`src/rtl/alu_operand_stage.sv`:
```
// ALU operand-B selector: picks one of N_SRC sources, applies pass/shl/sext16/sext16+shl,
// and registers the result in a one-deep valid/ready slot with an optional per-request hold.
module alu_operand_stage #(
  parameter int DATA_W    = 32,
  parameter int N_SRC     = 4,
  parameter int SEL_W     = 2,
  parameter int SHIFT_AMT = 2,
  parameter int HOLD_W    = 6
) (
  input  logic                    clk,
  input  logic                    reset,
  input  logic [N_SRC*DATA_W-1:0] src_bus,
  input  logic                    in_valid,
  output logic                    in_ready,
  input  logic [SEL_W-1:0]        in_sel,
  input  logic [1:0]              in_mode,
  input  logic [HOLD_W-1:0]       in_hold,
  output logic                    out_valid,
  input  logic                    out_ready,
  output logic [DATA_W-1:0]       out_data,
  output logic                    out_err,
  output logic                    busy
);

  logic [HOLD_W-1:0] cnt;
  logic [DATA_W-1:0] sel_src;
  logic [DATA_W-1:0] sext_src;
  logic [DATA_W-1:0] xform;
  logic              sel_err;
  logic              hold_done;
  logic              accept;
  logic              pop;

  always_comb begin
    sel_src = '0;
    for (int k = 0; k < N_SRC; k++) begin
      if (in_sel == SEL_W'(k)) sel_src = src_bus[k*DATA_W +: DATA_W];
    end
  end

  assign sel_err  = (int'(in_sel) >= N_SRC);
  assign sext_src = {{(DATA_W-16){sel_src[15]}}, sel_src[15:0]};

  // An out-of-range select forces zero data regardless of mode.
  always_comb begin
    xform = '0;
    if (!sel_err) begin
      case (in_mode)
        2'b00:   xform = sel_src;
        2'b01:   xform = sel_src << SHIFT_AMT;
        2'b10:   xform = sext_src;
        default: xform = sext_src << SHIFT_AMT;
      endcase
    end
  end

  assign hold_done = (cnt == '0);
  assign in_ready  = !out_valid || (out_ready && hold_done);
  assign accept    = in_valid && in_ready;
  assign pop       = out_valid && out_ready && hold_done;
  assign busy      = !hold_done;

  always_ff @(posedge clk or posedge reset) begin
    if (reset) begin
      out_valid <= 1'b0;
      out_data  <= '0;
      out_err   <= 1'b0;
      cnt       <= '0;
    end else if (accept) begin
      // Accept implies cnt == 0, so loading the new hold never collides with a decrement.
      out_valid <= 1'b1;
      out_data  <= xform;
      out_err   <= sel_err;
      cnt       <= in_hold;
    end else begin
      if (!hold_done) cnt <= cnt - 1'b1;
      if (pop) out_valid <= 1'b0;
    end
  end

endmodule

```
`config.mk`:
```
export PLATFORM = asap7
export DESIGN_NAME = alu_operand_stage
export DESIGN_NICKNAME = d
export VERILOG_FILES = /design/src/rtl/alu_operand_stage.sv
export SDC_FILE = /design/constraint.sdc
export NUM_CORES = 1
export LEC_CHECK = 0
export ABC_AREA = 1
export BUFFER_PORTS_ARGS = -buffer_cell BUFx2_ASAP7_75t_R
export CAP_MARGIN = 20
export CORE_ASPECT_RATIO = 0.7
export CORE_MARGIN = 3
export CORE_UTILIZATION = 45
export CORNER = BC
export DETAILED_ROUTE_END_ITERATION = 16
export GPL_ROUTABILITY_DRIVEN = 0
export HOLD_SLACK_MARGIN = 8.0
export PLACE_DENSITY = 0.78
export SLEW_MARGIN = 20
export SYNTH_ARGS = -nofsm -noshare
export SYNTH_HDL_FRONTEND = slang
export SYNTH_SLANG_ARGS = --single-unit
```
`constraint.sdc`:
```
# times in ps, capacitances in fF
create_clock -name clk -period 482 [get_ports clk]
set_clock_uncertainty 20 [all_clocks]
set_input_delay 24.1 -clock clk [delete_from_list [all_inputs] [get_ports clk]]
set_output_delay 24.1 -clock clk [all_outputs]
set_load 5 [all_outputs]
```
==> impl_metrics.csv, run 1 <==
group,metric,value,unit
finish,syn2layout_area_growth,38.3,%
drt,drt_iter0_drc,133,
cts,cts-resized-gates,0,
drt,routedWlPerCell,2.23,µm
hold_path,hold_end,"out_data[1]",
pwr,power.density,9870,mW/mm²
hold_path,min_delay_path_depth,7,
hold_path,hp-start,"src_bus[65]",
drt,vias_per_cell,6.21,
worst_setup_path,r2r_end,"out_data[27]",
worst_setup_path,cp.required,490,ps
sta,max_freq,3250,MHz
worst_setup_path,r2r_cells,7,
floorplan,start_util,46.6,%
global_routing,overflow,0,
cts,cts_tree,"done",
cts,cts-root-buf,"BUFx4",
sta,holdWs,7.84,ps
sta,tns,0,ps
finish,stdcell_area,84.9,µm²
cts,cts_hold_buf,105,
synthesis,yosysSeqAreaShare,24.1,%
cts,h-tree-depth,2,
place,io_buffers,176,
drt,postRouteAntennaNets,0,
worst_setup_path,timing.rr.start,"cnt[0]",
run_status,status,"finished clean",
global_routing,grtUsageTotal,7.60,%
synthesis,synth_most_common_cell,"NAND2x1",
pwr,total_power,0.838,mW
floorplan,die_w,20.0,µm
cts,clk_latency,41,ps
place,hpwl,1650,µm
drt,vias,5652,
place,dpl_cell_area,76.3,µm²
finish,n_fill_cell,703,
worst_setup_path,r2r_setup_slack,190,ps
finish,instances_no_fill,910,
floorplan,die_height,15.8,µm
synthesis,yosys-top-cells-area,"DFFASRHQNx1, NAND2x1, OAI21x1",
synthesis,synthArstFlopShare,100,%
sta,worst_pin_slew,183,ps
cts,cts_made_buffers,5,
synthesis,yosysWarningCount,1,
sta,grt_setup_unrepaired,"false",
floorplan,std_cell_rows,35,
place,dp_slack,147,ps
synthesis,synth.distinct_cells,28,
sta,final_hold_viol_count,0,
drt,route.m3.wl,794,µm
sta,setup_ws,174,ps
synthesis,synth_common_cells,"NAND2x1, INVx1, OAI21x1, DFFASRHQNx1, AOI21x1",
drt,drc,0,
cts,cts_setup_buffers,0,
synthesis,ys.flop_type,"DFFASRHQNx1",
hold_path,hold_class,"input port to flop",
synthesis,ys_seq_elements,39,
drt,firstDrtPassIters,4,
worst_setup_path,path_class,"input port to flop",
finish,drive_gt1_share,40.2,%
synthesis,netlist_area,61.4,µm²
global_routing,grt_pass1_vias,5377,
cts,clockBufferDepth,2,
drt,wirelength_m2,623,µm
drt,dr_wl_m4,467,µm
floorplan,dieArea,315,µm²
cts,cts.sinks,39,
synthesis,synth_top_cell_by_area,"DFFASRHQNx1",
finish,antennaDiodeCount,0,
sta,timing.final.crit_share,63.8,%
pwr,p_leak,46.7,nW
worst_setup_path,crit_path_max_fanout,25,
place,placedCellCount,797,
sta,period_minus_slack,308,ps
sta,maxSlewViolCount,0,
global_routing,grt_max_degree,38,
finish,utilization,64.5,%
pwr,vdd_ir_drop_max,0.00306,V
worst_setup_path,crit_arrival,316,ps
floorplan,ios,178,
job,drv_cap,0,
worst_setup_path,end_kind,"flop",
worst_setup_path,crit_path_start_kind,"input port",
sta,slew_headroom,42.8,%
global_routing,grt_pass1_wl,3040,µm
synthesis,synth_cells,535,
synthesis,netlist.area_leader.share,24.1,%
drt,drt_wl_total,2030,µm
finish,nets,981,
synthesis,synth_area_per_cell,0.115,µm²
floorplan,coreArea,132,µm²
drt,highest_layer,"M7",
cts,clkTransAtPathRegs,20,ps
sta,setup_viol,0,
-- critical path: stages --
cell,delay [ps]
BUFx2,45
INVx1,32
NAND2x1,53
OAI22x1,34
OAI21x1,50
NAND3x1,29
BUFx2,18
NAND2x1,9
NAND2x2,9
-- placed cells by master, fill, tap and decap left out, types with 2 or more instances in the layout --
master,count
NOR3x1,2
TIEHIx1,39
BUFx3,4
AOI22x1,9
NAND2x2,11
INVx2,2
OAI21x1,51
AND2x2,8
INVx1,102
OAI22x1,27
OR2x2,13
NAND2x1,142
NAND3x1,24
OA21x2,4
NOR2x1,27
BUFx2,281
AND3x1,2
DFFASRHQNx1,39
BUFx4,5
BUFx12,3
AOI21x1,36
-- metal layers --
layer	track usage, %	vias up
M1	-	2231
M2	14.6	2865
M5	2.99	4
M4	7.55	96
M6	0	2
M3	12.6	454
M7	0	-
-- registers in the layout, indices dropped and copies added, names as in the netlist --
signal and cells:
out_data 32, out_valid 1, cnt 6
-- area by class of cell --
class,instances,area [µm²],share of cell area [%]
flip-flops and latches,39,14.8,17.4
multi-input cells,361,39.4,46.4
tie cells,40,1.75,2.06
clock buffers,6,0.744,0.876
repair buffers,288,21.4,25.3
clock inverters,2,0.175,0.206
inverters,104,4.58,5.39
well taps,70,2.04,2.40
-- logic make-up after synthesis --
| family | after synthesis | synth area share (%) |
|---|---|---|
| DFF | 39 | 24.1 |
| buffers and inverters | 133 | 11.6 |
| other | 2 | 0.143 |
| AOI/OAI and AO/OA | 129 | 26.3 |
| and+or+nand+nor | 232 | 37.9 |
-- where the power goes --
part	internal (mW)	leakage, nW	total (mW)	switching (mW)
clock network	0.0417	0.739	0.0861	0.0444
logic	0.205	41.6	0.529	0.324
registers	0.197	4.41	0.223	0.0266
-- worst max path at each step --
stage,start,to,slack (ps)
detailed placement,in_sel[1],out_data[31],147
floorplan,cnt[0],out_data[3],225
finish,in_sel[1],out_data[31],174
global route,in_sel[1],out_data[31],166
CTS,in_sel[1],out_data[31],181
global placement,in_sel[1],out_data[31],152
Note: power is estimated with default switching activity, not from simulation.
==> inputs of run 2 (changes only) <==
==> constraint.sdc (replaced) <==
# times in ps, capacitances in fF
create_clock -name clk -period 310 [get_ports clk]
set_clock_uncertainty 20 [all_clocks]
set_input_delay 15.5 -clock clk [delete_from_list [all_inputs] [get_ports clk]]
set_output_delay 15.5 -clock clk [all_outputs]
set_load 5 [all_outputs]
==> impl_metrics.csv, run 2 (synthesis results as in run 1) <==
group,metric,value,unit
finish,drive_gt1_share,43.3,%
drt,drt_iter0_drc,127,
finish,syn2layout_area_growth,43.5,%
drt,drt_wl_total,1990,µm
drt,postRouteAntennaNets,0,
global_routing,grt_pass1_wl,3000,µm
drt,drc,0,
worst_setup_path,path_class,"flop to flop",
cts,h-tree-depth,2,
finish,mostFrequentLayoutCells,"BUFx2, NAND2x1, INVx1",
floorplan,start_util,46.6,%
sta,slew_headroom,61.5,%
drt,wirelength_m2,629,µm
worst_setup_path,cp.required,318,ps
finish,top_register,"out_data",
floorplan,std_cell_rows,35,
global_routing,overflow,0,
worst_setup_path,crit_arrival,274,ps
floorplan,die_w,20.0,µm
floorplan,dieArea,315,µm²
finish,largest_register_ffs,32,
worst_setup_path,crit_path_max_fanout,16,
drt,firstDrtPassIters,4,
global_routing,grtUsageTotal,7.43,%
sta,max_freq,3760,MHz
place,placedCellCount,805,
sta,setup_ws,43.9,ps
drt,route.m3.wl,742,µm
finish,instances_no_fill,956,
cts,clkTransAtPathRegs,16,ps
global_routing,grt_pass1_vias,5752,
run_status,status,"finished clean",
worst_setup_path,end_kind,"flop",
pwr,power.density,15200,mW/mm²
cts,cts-resized-gates,0,
floorplan,ios,178,
pwr,p_leak,48.9,nW
cts,cts.sinks,39,
sta,worst_pin_slew,123,ps
sta,setup_viol,0,
place,hpwl,1650,µm
drt,vias_per_cell,6.08,
finish,antennaDiodeCount,0,
sta,period_minus_slack,266,ps
floorplan,die_height,15.8,µm
finish,top_regs,"out_data: 32 flops, cnt: 6 flops, out_valid: 1 flops",
sta,tns,0,ps
cts,cts_tree,"done",
drt,vias,5814,
floorplan,coreArea,132,µm²
drt,dr_wl_m4,437,µm
hold_path,hold_class,"input port to flop",
drt,routedWlPerCell,2.08,µm
sta,grt_setup_unrepaired,"false",
job,drv_cap,0,
cts,cts_made_buffers,5,
pwr,total_power,1.34,mW
sta,timing.final.crit_share,85.8,%
cts,clk_latency,41,ps
place,dp_slack,50.5,ps
pwr,vdd_ir_drop_max,0.00453,V
place,io_buffers,176,
finish,nets,1028,
sta,maxSlewViolCount,0,
worst_setup_path,crit_path_start_kind,"flop",
sta,final_hold_viol_count,0,
cts,cts-root-buf,"BUFx4",
cts,clockBufferDepth,2,
finish,layout_commonest_cell,"BUFx2",
cts,cts_setup_buffers,0,
global_routing,grt_max_degree,40,
## run 2: repair_timing
item / 4_1_cts / 5_1_grt
hold endpoints to repair: 78 / 0
endpoints found under the setup margin: 0 / 0
hold buffers: 144 / 0
## run 2: path summary, 6_finish.rpt
kind,cells after the start,to,slack (ps),startpoint
max,8,out_data[28],44,cnt[0]
max in group asynchronous,6,out_data[9],230,reset
min reg2reg,3,out_data[4],29,out_data[4]
max reg2reg,8,out_data[28],44,cnt[0]
min in group asynchronous,6,out_data[16],14,reset
min,8,out_data[28],9,src_bus[122]
## run 2: critical path, stage by stage, from the launching register on
cell and delay (ps):
DFFASRHQNx1 57, NAND2x2 23, NOR3x2 17, NAND3x2 18, OAI21x1 21, NAND2x2 27, BUFx3 38, NAND2x1 12
NAND2x1 12
## run 2: per-layer routing
metal  share of wire (%)  track usage [%]
M7                  0.20            0.147
M6                     0           0.0375
M3                    37             11.9
M5                   8.9             3.99
M4                    22             6.91
M2                    32             14.2
## run 2: power breakdown
group	internal (mW)	total, mW	switching (mW)	leakage (nW)
sequential	0.307	0.349	0.0427	4.41
combinational	0.344	0.854	0.510	43.8
clock	0.0748	0.133	0.0587	0.761
## run 2: cell type report
cell class                 instances  area [µm²]
clock buffer                       7       0.919
tap                               70        2.04
sequential                        39        14.8
fill                             722        43.6
timing repair buffer             335        24.6
multi-input combinational        361        39.4
inverter                         104        4.58
tie                               40        1.75
## run 2: metrics by stage
| step | cell area, µm² | utilization (%) | hold WS (ps) |
|---|---|---|---|
| after floorplan | 63.0 | - | -2.52 |
| after global placement | 76.7 | 58.3 | 12.1 |
| after detailed placement | 76.7 | 58.3 | 11.9 |
| after CTS | 88.1 | 66.9 | 8.68 |
| after global routing | 88.1 | 66.9 | 10.2 |
| final | 88.1 | 66.9 | 9.23 |
